This run uses the IHP SG13G2 PDK with a modified .lib file. The gates' delay, capacitance and power values were changed, so the results differ from those of the original IHP SG13G2. The other PDK files (.lef, .gds, wire RC) are unchanged.

==> src/rtl/pong_frame_renderer_if.sv <==
// Pixel stream from the frame renderer to the display path, valid/ready handshake.
interface pong_frame_renderer_if;
  logic       pix_valid;
  logic       pix_ready;
  logic [1:0] pix_code;
  logic       pix_sof;
  logic       pix_eol;

  modport master (output pix_valid, pix_code, pix_sof, pix_eol, input pix_ready);
  modport slave  (input pix_valid, pix_code, pix_sof, pix_eol, output pix_ready);
endinterface

==> src/rtl/pong_frame_renderer.sv <==
// Snapshots the game state on frame_start and scans the playfield row-major,
// classifying each pixel as background, ball, paddle or score bar.
module pong_frame_renderer #(
  parameter int BALL_SIZE   = 4,
  parameter int PADDLE_W    = 4,
  parameter int PADDLE_H    = 16,
  parameter int SCORE_ROWS  = 4,
  parameter int SCORE_SCALE = 2
) (
  input  logic                   clk,
  input  logic                   rst,
  input  logic                   frame_start_i,
  input  logic [31:0]            dimensions_i,
  input  logic [31:0]            ball_pos_i,
  input  logic [31:0]            lpaddle_pos_i,
  input  logic [31:0]            rpaddle_pos_i,
  input  logic [15:0]            score_i,
  pong_frame_renderer_if.master  pix,
  output logic                   busy_o,
  output logic                   frame_done_o,
  output logic                   frame_drop_o
);
  localparam logic [16:0] BS    = 17'(BALL_SIZE);
  localparam logic [16:0] PW    = 17'(PADDLE_W);
  localparam logic [16:0] PH    = 17'(PADDLE_H);
  localparam logic [16:0] SR    = 17'(SCORE_ROWS);
  localparam int          SC_SH = $clog2(SCORE_SCALE);

  typedef enum logic {IDLE, SCAN} state_e;

  typedef struct packed {
    logic [31:0] dims;
    logic [31:0] ball;
    logic [31:0] lpad;
    logic [31:0] rpad;
    logic [15:0] score;
  } snap_t;

  // 17-bit compares so bx+size never wraps past the 16-bit coordinate range
  function automatic logic in_box(input logic [15:0] px, input logic [15:0] py,
                                  input logic [31:0] pos, input logic [16:0] bw,
                                  input logic [16:0] bh);
    logic [16:0] x17, y17, bx, by;
    x17 = {1'b0, px};
    y17 = {1'b0, py};
    bx  = {1'b0, pos[31:16]};
    by  = {1'b0, pos[15:0]};
    return (x17 >= bx) && (x17 < bx + bw) && (y17 >= by) && (y17 < by + bh);
  endfunction

  function automatic logic [1:0] classify(input logic [15:0] px, input logic [15:0] py,
                                          input snap_t s);
    logic [16:0] w17, a_end, b_len, b_start;
    logic [1:0]  c;
    w17     = {1'b0, s.dims[31:16]};
    a_end   = {9'd0, s.score[7:0]} << SC_SH;
    b_len   = {9'd0, s.score[15:8]} << SC_SH;
    b_start = (b_len >= w17) ? 17'd0 : w17 - b_len;
    if (in_box(px, py, s.ball, BS, BS))
      c = 2'd1;
    else if (in_box(px, py, s.lpad, PW, PH) || in_box(px, py, s.rpad, PW, PH))
      c = 2'd2;
    else if (({1'b0, py} < SR) && (({1'b0, px} < a_end) || ({1'b0, px} >= b_start)))
      c = 2'd3;
    else
      c = 2'd0;
    return c;
  endfunction

  state_e      state_q, state_d;
  snap_t       snap_q, snap_d;
  logic [15:0] x_q, x_d, y_q, y_d;
  logic        valid_q, valid_d, sof_q, sof_d, eol_q, eol_d;
  logic [1:0]  code_q, code_d;
  logic        done_q, done_d, drop_q, drop_d;
  logic        load;

  always_comb begin
    state_d = state_q;
    snap_d  = snap_q;
    x_d     = x_q;
    y_d     = y_q;
    valid_d = valid_q;
    code_d  = code_q;
    sof_d   = sof_q;
    eol_d   = eol_q;
    done_d  = 1'b0;
    drop_d  = 1'b0;
    load    = 1'b0;
    case (state_q)
      IDLE: if (frame_start_i) begin
        snap_d = '{dimensions_i, ball_pos_i, lpaddle_pos_i, rpaddle_pos_i, score_i};
        if (dimensions_i[31:16] == 16'd0 || dimensions_i[15:0] == 16'd0) begin
          done_d = 1'b1;
        end else begin
          state_d = SCAN;
          x_d     = 16'd0;
          y_d     = 16'd0;
          valid_d = 1'b1;
          load    = 1'b1;
        end
      end
      SCAN: begin
        drop_d = frame_start_i;
        if (valid_q && pix.pix_ready) begin
          if (x_q == snap_q.dims[31:16] - 16'd1) begin
            if (y_q == snap_q.dims[15:0] - 16'd1) begin
              state_d = IDLE;
              valid_d = 1'b0;
              done_d  = 1'b1;
              code_d  = 2'd0;
              sof_d   = 1'b0;
              eol_d   = 1'b0;
            end else begin
              x_d  = 16'd0;
              y_d  = y_q + 16'd1;
              load = 1'b1;
            end
          end else begin
            x_d  = x_q + 16'd1;
            load = 1'b1;
          end
        end
      end
      default: state_d = IDLE;
    endcase
    // pixel outputs are precomputed for the coordinate about to be presented
    if (load) begin
      code_d = classify(x_d, y_d, snap_d);
      sof_d  = (x_d == 16'd0) && (y_d == 16'd0);
      eol_d  = (x_d == snap_d.dims[31:16] - 16'd1);
    end
  end

  always_ff @(posedge clk) begin
    if (rst) begin
      state_q <= IDLE;
      snap_q  <= '0;
      x_q     <= '0;
      y_q     <= '0;
      valid_q <= 1'b0;
      code_q  <= '0;
      sof_q   <= 1'b0;
      eol_q   <= 1'b0;
      done_q  <= 1'b0;
      drop_q  <= 1'b0;
    end else begin
      state_q <= state_d;
      snap_q  <= snap_d;
      x_q     <= x_d;
      y_q     <= y_d;
      valid_q <= valid_d;
      code_q  <= code_d;
      sof_q   <= sof_d;
      eol_q   <= eol_d;
      done_q  <= done_d;
      drop_q  <= drop_d;
    end
  end

  assign pix.pix_valid = valid_q;
  assign pix.pix_code  = code_q;
  assign pix.pix_sof   = sof_q;
  assign pix.pix_eol   = eol_q;
  assign busy_o        = (state_q == SCAN);
  assign frame_done_o  = done_q;
  assign frame_drop_o  = drop_q;
endmodule

==> src/flat_wrapper.sv <==
// flat-port wrapper written by rule: the top's interface ports become plain ports
module pong_frame_renderer_flat 
#(
  parameter int BALL_SIZE   = 4,
  parameter int PADDLE_W    = 4,
  parameter int PADDLE_H    = 16,
  parameter int SCORE_ROWS  = 4,
  parameter int SCORE_SCALE = 2
)
  (clk, rst, frame_start_i, dimensions_i, ball_pos_i, lpaddle_pos_i, rpaddle_pos_i, score_i, busy_o, frame_done_o, frame_drop_o, pix_pix_valid, pix_pix_code, pix_pix_sof, pix_pix_eol, pix_pix_ready);
  pong_frame_renderer_if pix_i ();
  input  logic clk;
  input  logic rst;
  input  logic frame_start_i;
  input  logic [31:0] dimensions_i;
  input  logic [31:0] ball_pos_i;
  input  logic [31:0] lpaddle_pos_i;
  input  logic [31:0] rpaddle_pos_i;
  input  logic [15:0] score_i;
  output logic busy_o;
  output logic frame_done_o;
  output logic frame_drop_o;
  output wire logic [$bits(pix_i.pix_valid)-1:0] pix_pix_valid;
  output wire logic [$bits(pix_i.pix_code)-1:0] pix_pix_code;
  output wire logic [$bits(pix_i.pix_sof)-1:0] pix_pix_sof;
  output wire logic [$bits(pix_i.pix_eol)-1:0] pix_pix_eol;
  input wire logic [$bits(pix_i.pix_ready)-1:0] pix_pix_ready;
  assign pix_pix_valid = pix_i.pix_valid;
  assign pix_pix_code = pix_i.pix_code;
  assign pix_pix_sof = pix_i.pix_sof;
  assign pix_pix_eol = pix_i.pix_eol;
  assign pix_i.pix_ready = pix_pix_ready;
  pong_frame_renderer #(.BALL_SIZE(BALL_SIZE), .PADDLE_W(PADDLE_W), .PADDLE_H(PADDLE_H), .SCORE_ROWS(SCORE_ROWS), .SCORE_SCALE(SCORE_SCALE)) u_core (.clk(clk), .rst(rst), .frame_start_i(frame_start_i), .dimensions_i(dimensions_i), .ball_pos_i(ball_pos_i), .lpaddle_pos_i(lpaddle_pos_i), .rpaddle_pos_i(rpaddle_pos_i), .score_i(score_i), .pix(pix_i), .busy_o(busy_o), .frame_done_o(frame_done_o), .frame_drop_o(frame_drop_o));
endmodule
==> config.mk <==
export PLATFORM = ihp-sg13g2
export DESIGN_NAME = pong_frame_renderer_flat
export DESIGN_NICKNAME = d
export VERILOG_FILES = /design/src/rtl/pong_frame_renderer_if.sv /design/src/rtl/pong_frame_renderer.sv /design/src/flat_wrapper.sv
export SDC_FILE = /design/constraint.sdc
export NUM_CORES = 1
export LEC_CHECK = 0
export BUFFER_PORTS_ARGS = -buffer_cell sg13g2_buf_2
export CAP_MARGIN = 40
export CORE_MARGIN = 18
export CORE_UTILIZATION = 45
export DETAILED_ROUTE_END_ITERATION = 8
export LIB_FILES = /design/modified/sg13g2_stdcell_typ_1p20V_25C.lib
export PLACE_DENSITY = 0.65
export SYNTH_ARGS = -nofsm -noshare
export SYNTH_HDL_FRONTEND = slang
export SYNTH_SLANG_ARGS = --single-unit
==> constraint.sdc <==
create_clock -name clk -period 4.35 [get_ports clk]
set_clock_uncertainty 0.1 [all_clocks]
set_input_delay 1.0875 -clock clk [delete_from_list [all_inputs] [get_ports clk]]
set_output_delay 1.0875 -clock clk [all_outputs]
set_load 0.01 [all_outputs]
==> ihp-sg13g2_excerpts/config.mk <==
# Some lines of ihp-sg13g2/config.mk
# The design's config.mk overrides what is set with ?=.
export DONT_USE_CELLS += \
sg13g2_lgcp_1 \
sg13g2_sighold \
sg13g2_slgcp_1 \
sg13g2_dfrbp_2
export MIN_ROUTING_LAYER    ?= Metal2
export MAX_ROUTING_LAYER    ?= Metal5
==> ihp-sg13g2_excerpts/tech.lef <==
# Some lines of ihp-sg13g2/lef/sg13g2_tech.lef
LAYER Metal1
  TYPE ROUTING ;
  DIRECTION HORIZONTAL ;
  PITCH 0.42 ;
  WIDTH 0.16 ;
END Metal1
LAYER Metal2
  TYPE ROUTING ;
  DIRECTION VERTICAL ;
  PITCH 0.48 ;
  WIDTH 0.20 ;
END Metal2
LAYER Metal3
  TYPE ROUTING ;
  DIRECTION HORIZONTAL ;
  PITCH 0.42 ;
  WIDTH 0.20 ;
END Metal3
LAYER Metal4
  TYPE ROUTING ;
  DIRECTION VERTICAL ;
  PITCH 0.48 ;
  WIDTH 0.20 ;
END Metal4
LAYER Metal5
  TYPE ROUTING ;
  DIRECTION HORIZONTAL ;
  PITCH 0.42 ;
  WIDTH 0.20 ;
END Metal5
# Some lines of ihp-sg13g2/lef/sg13g2_stdcell.lef
SITE CoreSite
  CLASS CORE ;
  SIZE 0.48 BY 3.78 ;
END CoreSite
==> ihp-sg13g2_excerpts/setRC.tcl <==
# Some lines of ihp-sg13g2/setRC.tcl
# kohm/um and pF/um, for estimates until the routed wires are extracted.
set_layer_rc -layer Metal2 -resistance 2.53519E-03 -capacitance 1.69121E-04
set_layer_rc -layer Metal3 -resistance 1.54329E-03 -capacitance 1.82832E-04
set_layer_rc -layer Metal4 -resistance 6.31424E-04 -capacitance 1.66454E-04
set_layer_rc -layer Metal5 -resistance 6.84051E-04 -capacitance 8.57431E-05
set_wire_rc -signal -resistance 2.07259E-03 -capacitance 1.73072E-04
set_wire_rc -clock -resistance 2.48603E-03 -capacitance 1.44812E-04
==> ihp-sg13g2_excerpts/modified/cells.lib <==
/* modified .lib (not the original values) */
/* An excerpt, not the whole library; the values are the modified ones that the flow read. Cells:
   for some kinds of gate, the type with the most total area after synthesis. Some cells of the
   worst setup path after synthesis are included. Some of that path's arcs have their delay table,
   with only the index points near the path's slews and loads. Of an arc's conditions, only those
   that set its delay on the path are kept. The other tables are samples, cut to their first index
   points. Other cells, attributes and tables are omitted. */
/* /design/modified/sg13g2_stdcell_typ_1p20V_25C.lib (modified) */
library (sg13g2_stdcell_typ_1p20V_25C) {
  delay_model : table_lookup;
  capacitive_load_unit (1,pf);
  leakage_power_unit : "1pW";
  time_unit : "1ns";
  voltage_unit : "1V";
  nom_voltage : 1.2;
  power_lut_template (POWER_7x7ds1) {
    variable_1 : input_transition_time;
    variable_2 : total_output_net_capacitance;
  }
  lu_table_template (TIMING_DELAY_7x7ds1) {
    variable_1 : input_net_transition;
    variable_2 : total_output_net_capacitance;
  }
  power_lut_template (passive_POWER_7x1ds1) {
    variable_1 : input_transition_time;
  }
  cell (sg13g2_a21o_1) {
    area : 12.7008;
    pin (X) {
      direction : "output";
      function : "((A1*A2)+B1)";
      timing () {
        related_pin : "B1";
        timing_sense : positive_unate;
        timing_type : combinational;
        when : "(A1 * !A2)";
        cell_rise (TIMING_DELAY_7x7ds1) {
          index_1 ("0.0186, 0.0966, 0.174");
          index_2 ("0.001, 0.0234, 0.039");
          values ( \
            "0.0401994, 0.0905783, 0.123465", \
            "0.0660809, 0.117646, 0.150635", \
            "0.082232, 0.13557, 0.168573" \
          );
        }
      }
    }
    pin (A1) {
      direction : "input";
      capacitance : 0.00239147;
    }
    pin (A2) {
      direction : "input";
      capacitance : 0.00247046;
    }
    pin (B1) {
      direction : "input";
      capacitance : 0.00231583;
    }
  }
  cell (sg13g2_a21oi_1) {
    area : 9.072;
    cell_leakage_power : 106.464;
    pin (Y) {
      direction : "output";
      function : "!((A1*A2)+B1)";
    }
    pin (A1) {
      direction : "input";
      capacitance : 0.00265225;
    }
    pin (A2) {
      direction : "input";
      capacitance : 0.00268355;
    }
    pin (B1) {
      direction : "input";
      capacitance : 0.0025329;
    }
  }
  cell (sg13g2_and2_1) {
    area : 9.072;
    cell_leakage_power : 99.0792;
    pin (X) {
      direction : "output";
      function : "(A*B)";
      timing () {
        related_pin : "B";
        timing_sense : positive_unate;
        timing_type : combinational;
        cell_rise (TIMING_DELAY_7x7ds1) {
          index_1 ("0.0966, 0.174, 0.3294, 0.6408");
          index_2 ("0.001, 0.0234");
          values ( \
            "0.104835, 0.176556", \
            "0.126546, 0.199501", \
            "0.157862, 0.233417", \
            "0.200742, 0.284266" \
          );
        }
      }
    }
    pin (A) {
      direction : "input";
      capacitance : 0.00213575;
    }
    pin (B) {
      direction : "input";
      capacitance : 0.00213034;
    }
  }
  cell (sg13g2_buf_1) {
    area : 7.2576;
    cell_leakage_power : 98.1821;
    pin (X) {
      direction : "output";
      function : "A";
    }
    pin (A) {
      direction : "input";
      capacitance : 0.00203705;
    }
  }
  cell (sg13g2_buf_4) {
    area : 14.5152;
    pin (X) {
      direction : "output";
      function : "A";
      timing () {
        related_pin : "A";
        timing_sense : positive_unate;
        timing_type : combinational;
        cell_fall (TIMING_DELAY_7x7ds1) {
          index_1 ("0.0186, 0.0966");
          index_2 ("0.001, 0.0936, 0.156");
          values ( \
            "0.0512046, 0.10385, 0.132888", \
            "0.081873, 0.135345, 0.164512" \
          );
        }
      }
    }
    pin (A) {
      direction : "input";
      capacitance : 0.00333193;
    }
  }
  cell (sg13g2_dfrbpq_1) {
    area : 48.9888;
    cell_leakage_power : 362.466;
    pin (Q) {
      direction : "output";
      function : "IQ";
      timing () {
        related_pin : "CLK";
        timing_sense : non_unate;
        timing_type : rising_edge;
        cell_rise (TIMING_DELAY_7x7ds1) {
          index_1 ("0.0186, 0.0966");
          index_2 ("0.001, 0.0234");
          values ( \
            "0.0969134, 0.137365", \
            "0.120207, 0.161015" \
          );
        }
      }
    }
    pin (CLK) {
      direction : "input";
      capacitance : 0.00268659;
      internal_power () {
        rise_power (passive_POWER_7x1ds1) {
          index_1 ("0.0186, 0.0966");
          values ( \
            "0.0119305, 0.0115133" \
          );
        }
      }
    }
    pin (D) {
      direction : "input";
      capacitance : 0.00137703;
    }
    pin (RESET_B) {
      direction : "input";
      capacitance : 0.00493406;
    }
    ff (IQ,IQN) {
      clear : "RESET_B'";
      clocked_on : "CLK";
      next_state : "D";
    }
  }
  cell (sg13g2_inv_1) {
    area : 5.4432;
    cell_leakage_power : 43.4722;
    pin (Y) {
      direction : "output";
      function : "!(A)";
      timing () {
        related_pin : "A";
        timing_sense : negative_unate;
        timing_type : combinational;
        cell_rise (TIMING_DELAY_7x7ds1) {
          index_1 ("0.0186, 0.0966");
          index_2 ("0.001, 0.0234");
          values ( \
            "0.0164518, 0.0679175", \
            "0.0318667, 0.101903" \
          );
        }
      }
    }
    pin (A) {
      direction : "input";
      capacitance : 0.00263805;
    }
  }
  cell (sg13g2_mux2_1) {
    area : 18.144;
    cell_leakage_power : 231.559;
    pin (X) {
      direction : "output";
      function : "(!S*A0)+(S*A1)";
      timing () {
        related_pin : "S";
        timing_sense : negative_unate;
        timing_type : combinational;
        when : "(A0 * !A1)";
        cell_rise (TIMING_DELAY_7x7ds1) {
          index_1 ("0.0186, 0.0966");
          index_2 ("0.001, 0.0234");
          values ( \
            "0.127118, 0.203284", \
            "0.163749, 0.24003" \
          );
        }
      }
      internal_power () {
        related_pin : "S";
        rise_power (POWER_7x7ds1) {
          index_1 ("0.0186, 0.0966");
          index_2 ("0.001, 0.0234, 0.039");
          values ( \
            "0.0108921, 0.0113488, 0.0113818", \
            "0.0107825, 0.0112161, 0.0112862" \
          );
        }
      }
    }
    pin (A0) {
      direction : "input";
      capacitance : 0.00275274;
    }
    pin (A1) {
      direction : "input";
      capacitance : 0.00285576;
    }
    pin (S) {
      direction : "input";
      capacitance : 0.00499981;
    }
  }
  cell (sg13g2_nand2_1) {
    area : 7.2576;
    cell_leakage_power : 61.7467;
    pin (Y) {
      direction : "output";
      function : "!(A*B)";
    }
    pin (A) {
      direction : "input";
      capacitance : 0.00245304;
    }
    pin (B) {
      direction : "input";
      capacitance : 0.0025314;
    }
  }
  cell (sg13g2_nand3_1) {
    area : 9.072;
    pin (Y) {
      direction : "output";
      function : "!(A*B*C)";
      timing () {
        related_pin : "B";
        timing_sense : negative_unate;
        timing_type : combinational;
        cell_fall (TIMING_DELAY_7x7ds1) {
          index_1 ("0.0186, 0.0966");
          index_2 ("0.001, 0.0234, 0.039");
          values ( \
            "0.0351878, 0.124504, 0.185885", \
            "0.0523386, 0.147223, 0.208913" \
          );
        }
      }
    }
    pin (A) {
      direction : "input";
      capacitance : 0.0024478;
    }
    pin (B) {
      direction : "input";
      capacitance : 0.00255807;
    }
    pin (C) {
      direction : "input";
      capacitance : 0.00253229;
    }
  }
  cell (sg13g2_nor2_1) {
    area : 7.2576;
    cell_leakage_power : 65.5096;
    pin (Y) {
      direction : "output";
      function : "!(A+B)";
      timing () {
        related_pin : "B";
        timing_sense : negative_unate;
        timing_type : combinational;
        cell_fall (TIMING_DELAY_7x7ds1) {
          index_1 ("0.0186, 0.0966, 0.174");
          index_2 ("0.001, 0.0234");
          values ( \
            "0.0212805, 0.0715284", \
            "0.0419006, 0.116188", \
            "0.0529073, 0.149532" \
          );
        }
      }
      internal_power () {
        related_pin : "B";
        rise_power (POWER_7x7ds1) {
          index_1 ("0.0186, 0.0966");
          index_2 ("0.001, 0.0234, 0.039");
          values ( \
            "0.00218997, 0.00259958, 0.00260204", \
            "0.00210819, 0.00235125, 0.00238608" \
          );
        }
      }
    }
    pin (A) {
      direction : "input";
      capacitance : 0.00328393;
    }
    pin (B) {
      direction : "input";
      capacitance : 0.00315258;
    }
  }
  cell (sg13g2_o21ai_1) {
    area : 9.072;
    cell_leakage_power : 110.177;
    pin (Y) {
      direction : "output";
      function : "!((A1+A2)*B1)";
      timing () {
        related_pin : "A2";
        timing_sense : negative_unate;
        timing_type : combinational;
        cell_rise (TIMING_DELAY_7x7ds1) {
          index_1 ("0.0186, 0.0966");
          index_2 ("0.001, 0.0234");
          values ( \
            "0.0421083, 0.155782", \
            "0.0632861, 0.181434" \
          );
        }
      }
    }
    pin (A1) {
      direction : "input";
      capacitance : 0.0030344;
    }
    pin (A2) {
      direction : "input";
      capacitance : 0.00300654;
    }
    pin (B1) {
      direction : "input";
      capacitance : 0.00288867;
    }
  }
  cell (sg13g2_or4_1) {
    area : 14.5152;
    cell_leakage_power : 98.0461;
    pin (X) {
      direction : "output";
      function : "(A+B+C+D)";
      timing () {
        related_pin : "B";
        timing_sense : positive_unate;
        timing_type : combinational;
        cell_fall (TIMING_DELAY_7x7ds1) {
          index_1 ("0.0186, 0.0966");
          index_2 ("0.001, 0.0234");
          values ( \
            "0.143247, 0.211924", \
            "0.164202, 0.233003" \
          );
        }
      }
    }
    pin (A) {
      direction : "input";
      capacitance : 0.00292427;
    }
    pin (B) {
      direction : "input";
      capacitance : 0.00282178;
    }
    pin (C) {
      direction : "input";
      capacitance : 0.00278476;
    }
    pin (D) {
      direction : "input";
      capacitance : 0.00269199;
    }
  }
  cell (sg13g2_tiehi) {
    area : 7.2576;
    cell_leakage_power : 34.259;
    pin (L_HI) {
      direction : "output";
      function : "1";
    }
  }
  cell (sg13g2_xnor2_1) {
    area : 14.5152;
    cell_leakage_power : 210.348;
    pin (Y) {
      direction : "output";
      function : "!(A^B)";
    }
    pin (A) {
      direction : "input";
      capacitance : 0.00556557;
    }
    pin (B) {
      direction : "input";
      capacitance : 0.00503743;
    }
  }
  cell (sg13g2_xor2_1) {
    area : 14.5152;
    pin (X) {
      direction : "output";
      function : "(A^B)";
      timing () {
        related_pin : "B";
        timing_sense : positive_unate;
        timing_type : combinational;
        when : "!A";
        cell_rise (TIMING_DELAY_7x7ds1) {
          index_1 ("0.0186, 0.0966, 0.174");
          index_2 ("0.001, 0.0234");
          values ( \
            "0.0748588, 0.203347", \
            "0.106176, 0.236836", \
            "0.127468, 0.258204" \
          );
        }
      }
    }
    pin (A) {
      direction : "input";
      capacitance : 0.00568782;
    }
    pin (B) {
      direction : "input";
      capacitance : 0.00508425;
    }
  }
}
The following results are with the modified .lib, not the original.
Yosys cells after proc, flatten, opt, wreduce, memory -nomap -nowiden
Cells that the tools add are included.
W data, S select, Z words.
Operators by class
  reduce and logical (&&, ||, !) cells: 27
  magnitude comparators: 16
  multiplexer cells: 46
  bitwise operators: 1
  add/sub/neg operators: 12
  equality and inequality tests: 8
Operators with widths (count)
  $mux W144: 2
  $mux W16: 10
  $lt A16 B17 Y1: 6
  $ge A16 B16 Y1: 6
  $add A16 B3 Y17 const B: 4
  $logic_not A16 Y1: 4
  $pmux W16 S2: 2
  $eq A16 B16 Y1: 3
  $sub A16 B1 Y16 const B: 3
  $add A16 B5 Y17 const B: 2
  $add A16 B1 Y16 const B: 2
  $mux W1: 19
  $ge A16 B17 Y1: 1
  $mux W17: 1
  $sub A16 B9 Y17: 1
  $ge A9 B16 Y1: 1
  $lt A16 B3 Y1 const B: 1
  $lt A16 B9 Y1: 1
  $mux W2: 8
  $logic_and A1 B1 Y1: 12
  $ne A2 B2 Y1 const B: 5
  $pmux W1 S2: 4
  $reduce_bool A2 Y1: 4
  $reduce_and A5 Y1: 1
  5 further kinds: 7
Storage, ports and cells
  input bits: 148
  output and inout bits: 8
  register bits: 184
  word-level logic and storage cells: 125

Logic depth before layout (Yosys ltp)
  depth in word-level cells: 14
  gate-level depth with buffers: 26

Worst setup path after synthesis
OpenSTA, ideal clock, no wires.
  path kind: input-to-reg
  start point: input port frame_start_i
  end point: register u_core.code_q[1], in the netlist u_core.pix.pix_code[1]
  arrival time: 3.115 ns
  cell stages on the path: 23
  setup slack: 1.059 ns
  path buffers: 6
  data required time: 4.174 ns
  library setup time: 0.076 ns
  cells stage by stage: buf_2 > nor2b_1 > buf_2 > buf_8 > mux2_1 > buf_4 > nand3_1 > buf_4 > nor4_2 > and2_1 > buf_2 > xor2_1 > nor2_1 > mux2_1 > nor3_1 > o21ai_1 > or4_1 > a21o_1 > a221oi_1 > and4_1 > a21o_1 > o21ai_1 > o21ai_1
Between the ends
  longest elaborated chain between the ends: 11
  elaborated cells on any way between the ends: 53
Ends and longest elaborated chain
  from (decl): line flat_wrapper.sv:14  | input logic frame_start_i;
  $mux W144: line pong_frame_renderer.sv:91  | IDLE: if (frame_start_i) begin
  $mux W144: line pong_frame_renderer.sv:90  | case (state_q)
  $sub A16 B9 Y17, or another cell as far along: line pong_frame_renderer.sv:58  | b_start = (b_len >= w17) ? 17'd0 : w17 - b_len;
  $mux W17 or $lt A16 B17 Y1 (tied branches): line pong_frame_renderer.sv:58, pong_frame_renderer.sv:48
  $ge A16 B17 Y1 or $logic_and A1 B1 Y1 (tied branches): line pong_frame_renderer.sv:63, pong_frame_renderer.sv:48
  $logic_or A1 B1 Y1 or $logic_and A1 B1 Y1 (tied branches): line pong_frame_renderer.sv:63, pong_frame_renderer.sv:48
  $logic_and A1 B1 Y1, on equally long branches: line pong_frame_renderer.sv:63, pong_frame_renderer.sv:48
  $mux W2 or $logic_or A1 B1 Y1 (tied branches): line pong_frame_renderer.sv:63, pong_frame_renderer.sv:61
  $mux W2: line pong_frame_renderer.sv:61  | else if (in_box(px, py, s.lpad, PW, PH) || in_box(px, py, s.rpad, PW, PH))
  $mux W2: line pong_frame_renderer.sv:59  | if (in_box(px, py, s.ball, BS, BS))
  $mux W2: line pong_frame_renderer.sv:128  | if (load) begin
  to (signal assigned): line pong_frame_renderer.sv:153  | code_q <= code_d;
  to (decl): line pong_frame_renderer.sv:74  | logic [1:0] code_q, code_d;
Parallel ways exist; a longest one is shown, timed or not.
A chain may end at the register's enable or synchronous reset.

Worst setup path after layout
Same ends and word-level chain as after synthesis.

Use of the excerpt's cells after synthesis
Instances and area
  dfrbpq_1: count 184, area of all instances 9013.9 um^2
  nor2_1: count 288, area of all instances 2090.2 um^2
  mux2_1: count 112, area of all instances 2032.1 um^2
  buf_1: count 268, area of all instances 1945.0 um^2
  a21oi_1: count 207, area of all instances 1877.9 um^2
  o21ai_1: count 207, area of all instances 1877.9 um^2
  nand2_1: count 231, area of all instances 1676.5 um^2
  and2_1: count 129, area of all instances 1170.3 um^2
  xnor2_1: count 68, area of all instances 987.0 um^2
  nand3_1: count 99, area of all instances 898.1 um^2
  a21o_1: count 66, area of all instances 838.3 um^2
  buf_4: count 36, area of all instances 522.5 um^2
  xor2_1: count 26, area of all instances 377.4 um^2
  or4_1: count 24, area of all instances 348.4 um^2
  inv_1: count 61, area of all instances 332.0 um^2
  tiehi: count 1, area of all instances 7.3 um^2
  other types (24): count 730, area of all instances 8059.2 um^2
  total: count 2737, area of all instances 34054.1 um^2

Cell delays on the worst setup path before layout
OpenSTA, ideal clock, no wires.
Launch
  path kind: input-to-reg
  input arrival: 1.0875 ns
Arc by arc
  buf_2: arc A -> X, edges fall -> fall, input transition 0.0000 ns, fanout 5, load 0.0128 pF, arc delay 0.0559 ns, output arrival 1.1434 ns
  nor2b_1: arc B_N -> Y, edges fall -> fall, input transition 0.0265 ns, fanout 1, load 0.0023 pF, arc delay 0.0635 ns, output arrival 1.2069 ns
  buf_2: arc A -> X, edges fall -> fall, input transition 0.0213 ns, fanout 4, load 0.0207 pF, arc delay 0.0728 ns, output arrival 1.2797 ns
  buf_8: arc A -> X, edges fall -> fall, input transition 0.0363 ns, fanout 10, load 0.0413 pF, arc delay 0.0703 ns, output arrival 1.3500 ns
  mux2_1: arc S -> X, edges fall -> rise, input transition 0.0258 ns, fanout 1, load 0.0035 pF, arc delay 0.1389 ns, output arrival 1.4889 ns
  buf_4: arc A -> X, edges rise -> rise, input transition 0.0361 ns, fanout 9, load 0.0255 pF, arc delay 0.0823 ns, output arrival 1.5712 ns
  nand3_1: arc B -> Y, edges rise -> fall, input transition 0.0353 ns, fanout 1, load 0.0032 pF, arc delay 0.0477 ns, output arrival 1.6189 ns
  buf_4: arc A -> X, edges fall -> fall, input transition 0.0365 ns, fanout 6, load 0.0228 pF, arc delay 0.0706 ns, output arrival 1.6895 ns
  nor4_2: arc C -> Y, edges fall -> rise, input transition 0.0269 ns, fanout 6, load 0.0165 pF, arc delay 0.1817 ns, output arrival 1.8712 ns
  and2_1: arc B -> X, edges rise -> rise, input transition 0.1938 ns, fanout 1, load 0.0024 pF, arc delay 0.1351 ns, output arrival 2.0063 ns
  buf_2: arc A -> X, edges rise -> rise, input transition 0.0295 ns, fanout 4, load 0.0132 pF, arc delay 0.0656 ns, output arrival 2.0719 ns
  xor2_1: arc B -> X, edges rise -> rise, input transition 0.0320 ns, fanout 2, load 0.0065 pF, arc delay 0.1117 ns, output arrival 2.1836 ns
  nor2_1: arc B -> Y, edges rise -> fall, input transition 0.0844 ns, fanout 1, load 0.0028 pF, arc delay 0.0444 ns, output arrival 2.2280 ns
  mux2_1: arc A1 -> X, edges fall -> fall, input transition 0.0288 ns, fanout 1, load 0.0033 pF, arc delay 0.1197 ns, output arrival 2.3477 ns
  nor3_1: arc A -> Y, edges fall -> rise, input transition 0.0399 ns, fanout 1, load 0.0030 pF, arc delay 0.0982 ns, output arrival 2.4460 ns
  o21ai_1: arc B1 -> Y, edges rise -> fall, input transition 0.0778 ns, fanout 1, load 0.0028 pF, arc delay 0.0396 ns, output arrival 2.4856 ns
  or4_1: arc B -> X, edges fall -> fall, input transition 0.0288 ns, fanout 1, load 0.0023 pF, arc delay 0.1498 ns, output arrival 2.6354 ns
  a21o_1: arc B1 -> X, edges fall -> fall, input transition 0.0314 ns, fanout 1, load 0.0026 pF, arc delay 0.0760 ns, output arrival 2.7114 ns
  a221oi_1: arc A2 -> Y, edges fall -> rise, input transition 0.0202 ns, fanout 1, load 0.0021 pF, arc delay 0.0982 ns, output arrival 2.8097 ns
  and4_1: arc B -> X, edges rise -> rise, input transition 0.0746 ns, fanout 2, load 0.0050 pF, arc delay 0.1684 ns, output arrival 2.9781 ns
  a21o_1: arc B1 -> X, edges rise -> rise, input transition 0.0482 ns, fanout 1, load 0.0032 pF, arc delay 0.0549 ns, output arrival 3.0330 ns
  o21ai_1: arc A2 -> Y, edges rise -> fall, input transition 0.0230 ns, fanout 1, load 0.0028 pF, arc delay 0.0349 ns, output arrival 3.0679 ns
  o21ai_1: arc A2 -> Y, edges fall -> rise, input transition 0.0303 ns, fanout 1, load 0.0014 pF, arc delay 0.0472 ns, output arrival 3.1150 ns
At the end point
  arrival time: 3.1150 ns
  data required time: 4.1744 ns
  setup slack: 1.0594 ns

The following results are with the modified .lib, not the original.
==> metrics.yaml <==
floorplanning:
  die_h_um: 311
  die_w_um: 311
  io_pins: 156
  initial_core_util_pct: 45.6
  dieArea_sq_um: 96800
  core_sq_um: 74700
  row_count: 72
  tapCellCount: 0
critical_path:
  crit_type: "input pin to register"
  crit_chain: "buf_2, nor2b_1, buf_8, buf_2, buf_1, buf_1, buf_1, mux2_1, and2_1, nand4_1, nand2b_1, nor2b_1, and2_1, nand2_1, and3_1, nor4_1, a221oi_1, a21o_1, o21ai_1, o21ai_1"
  crit_top_cell: "buf_1"
  startpoint: "frame_start_i"
  cpPeakStageDelay_ns: 0.30
  slowest_stage: "nor4_1"
  worst-path-stages: 20
  critical-path-top-delay-family: "simple AND/OR/NAND/NOR gates"
  critPathCaptureType: "register"
  crit_required_ns: 4.48
  rr_worst_depth: 18
  regToRegSetupSlack_ns: 1.12
  arrival_ns: 3.76
  r2r_end: "u_core.pix.pix_code[1]"
  path_max_fanout: 8
  cp-start-kind: "input pin"
  crit_end: "u_core.pix.pix_code[1]"
  rr_startpoint: "u_core.snap_q[132]"
  crit_buf_inv: 6
clocking:
  cts_tree: "done"
  cts_buffers: 49
  clk_path_buf_depth: 3
  cts-resized-gates: 0
  post-cts-setup-buffers: 0
  h-tree-depth: 5
  clkSinkCount: 184
  cts_hold_buf: 0
  clkTransAtPathRegs_ns: 0.03
  clockRootBuffer: "buf_8"
  clock_latency_ns: 0.30
placement:
  pre_cts_slack_ns: 0.420
  hpwl_um: 72100
  port_buffers: 155
  dp.cells: 2859
  gp_congestion: 0.531
  dpl_cell_area_sq_um: 34700
final_layout:
  n_fill_cell: 4613
  num_antenna_cells: 0
  area_delta_synth_final_pct: 6.33
  nets: 3058
  final_common_cell: "nor2_1"
  stdcell_count: 2916
  design_area_sq_um: 36200
  drive_gt1_share_pct: 8.26
  final_util_pct: 48.5
  layout_common_cells: "288 x nor2_1, 231 x nand2_1, 207 x a21oi_1, 207 x o21ai_1"
yosys:
  synth-seq-cells: 184
  syn_inst: 2737
  ys_types: 40
  yosysSeqAreaShare_pct: 26.5
  synthSimpleGateAreaFrac_pct: 33.8
  synth_comb_area_leader: "simple AND/OR/NAND/NOR gates"
  muxShareOfSynthArea_pct: 6.03
  synthXorXnorAreaFrac_pct: 4.01
  syn_area_per_cell_sq_um: 12.4
  yosys_warnings: 1
  synthesis.area_sq_um: 34100
  synth-compound-area-share_pct: 18.3
route:
  dr_wl_metal3_um: 40100
  via_per_inst: 6.79
  wl_per_cell_um: 30.1
  first_pass_iters: 5
  drtIter0Drc: 1572
  drc: 0
  wl_metal2_um: 42600
  antenna_left: 0
  wl_um: 87900
  route.vias.total: 19800
  wl_metal4_um: 5130
sta:
  clock.fmax_mhz: 275
  drv_fanout: 1
  final.setup.tns_ns: 0
  holdWs_ns: 0.101
  slew_viol_final: 0
  post-route-period-util_pct: 83.5
  timing.final.crit_period_ns: 3.63
  setup_ws_ns: 0.718
  slew_headroom_pct: 82.4
  worstMarginPinSlew_ns: 0.442
  hold_viol: 0
  rsz0062_at_grt: "false"
  setup_viol: 0
grt:
  grt_remaining_overflow: 0
  grt_usage_pct: 11.6
  grt_pass1_wl_um: 132000
  grt_pass1_vias: 18800
  antenna_found_initial: 0
  grt_max_degree: 17
power:
  ir_worst_vdd_v: 0.00459
  p_sw_mw: 1.12
  combinationalPowerShare_pct: 18.3
  p_int_mw: 3.72
  switching_share_pct: 23.2
  p_per_area_nw_per_um2: 134
  total_leakage_power_nw: 1610
  power_mw: 4.84
  seqPwrFrac_pct: 54.0
  p_clk_share_pct: 27.7
min_path:
  hold_path_class: "register to register"
  min_from: "u_core.pix.pix_eol"
run_status:
  violations: "max-fanout violations"
  outcome: "finished, violations left"
run:
  cap_viol_max_count: 0
[power groups by stage]
stage | clock network (mW) | logic (mW) | registers, mW
detailed placement | 0 | 0.863 | 2.63
finish | 1.34 | 0.885 | 2.61
floorplan | 0 | 0.678 | 2.61
global route | 1.44 | 0.970 | 2.62
CTS | 1.36 | 0.868 | 2.61
global placement | 0 | 0.847 | 2.63
[synth_stat cells, drive strengths merged]
library cell	count	area share [%]
nand3	99	2.6
xnor2	68	2.9
or3	19	0.71
and2	130	3.5
dfrbpq	184	26
xor2	26	1.1
nand3b	31	1.2
or4	24	1.0
a21o	66	2.5
or2	37	0.99
nor4	55	2.0
and3	29	1.1
a221oi	66	2.8
a21oi	211	5.7
nor2	290	6.2
a22oi	57	1.8
and4	23	0.98
nand4	69	2.2
nor2b	86	2.3
nor3	92	2.6
inv	62	1.0
nand2b	54	1.4
tiehi	1	0.021
buf	406	10
o21ai	207	5.5
mux2	113	6.0
nand2	232	5.0
[layer usage]
| layer | vias to the layer above | track usage (%) | share of wire, % |
|---|---|---|---|
| Metal4 | 19 | 0.246 | 5.8 |
| Metal1 | 9673 | - | - |
| Metal5 | - | 0 | 0.11 |
| Metal2 | 9214 | 27.8 | 48 |
| Metal3 | 898 | 19.0 | 46 |
[worst min path at each step]
stage                                        end  cells after the start
final                         u_core.pix.pix_eol                      2
after CTS                       u_core.snap_q[9]                      2
after detailed placement        u_core.snap_q[9]                      2
after global routing            u_core.snap_q[9]                      2
after floorplan           u_core.pix.pix_code[0]                      2
after global placement          u_core.snap_q[9]                      2
[worst min-delay path, delay by kind of cell (launching register included)]
family	cells	cell delay (ns)
flops	1	0.12
compound gates	1	0.03
simple gates	1	0.02
[cells by family (layout without fill, tap and decap cells)]
family	after synthesis	in the layout
AO/OA/AOI/OAI	607	607
XOR/XNOR	94	94
buffers and inverters	468	464
flip-flops	184	184
multiplexers	113	113
other	1	184
AND/OR/NAND/NOR	1270	1270
[final cells by class]
cell class | count | area [sq um] | share of cell area, %
clock buffers | 49 | 1500 | 4.15
tie cells | 184 | 1340 | 3.69
repair buffers | 345 | 2810 | 7.77
inverters | 62 | 339 | 0.937
flip-flops and latches | 184 | 9010 | 24.9
multi-input cells | 2084 | 21200 | 58.4
clock inverters | 8 | 43.5 | 0.120
[sequential cells by signal, summed over array words and instances, names as in the netlist, 2 cells and up]
signal and cells:
u_core.snap_q 144, u_core.x_q 16, u_core.y_q 16, u_core.pix.pix_code 2
Power figures use the tool's default switching activity.
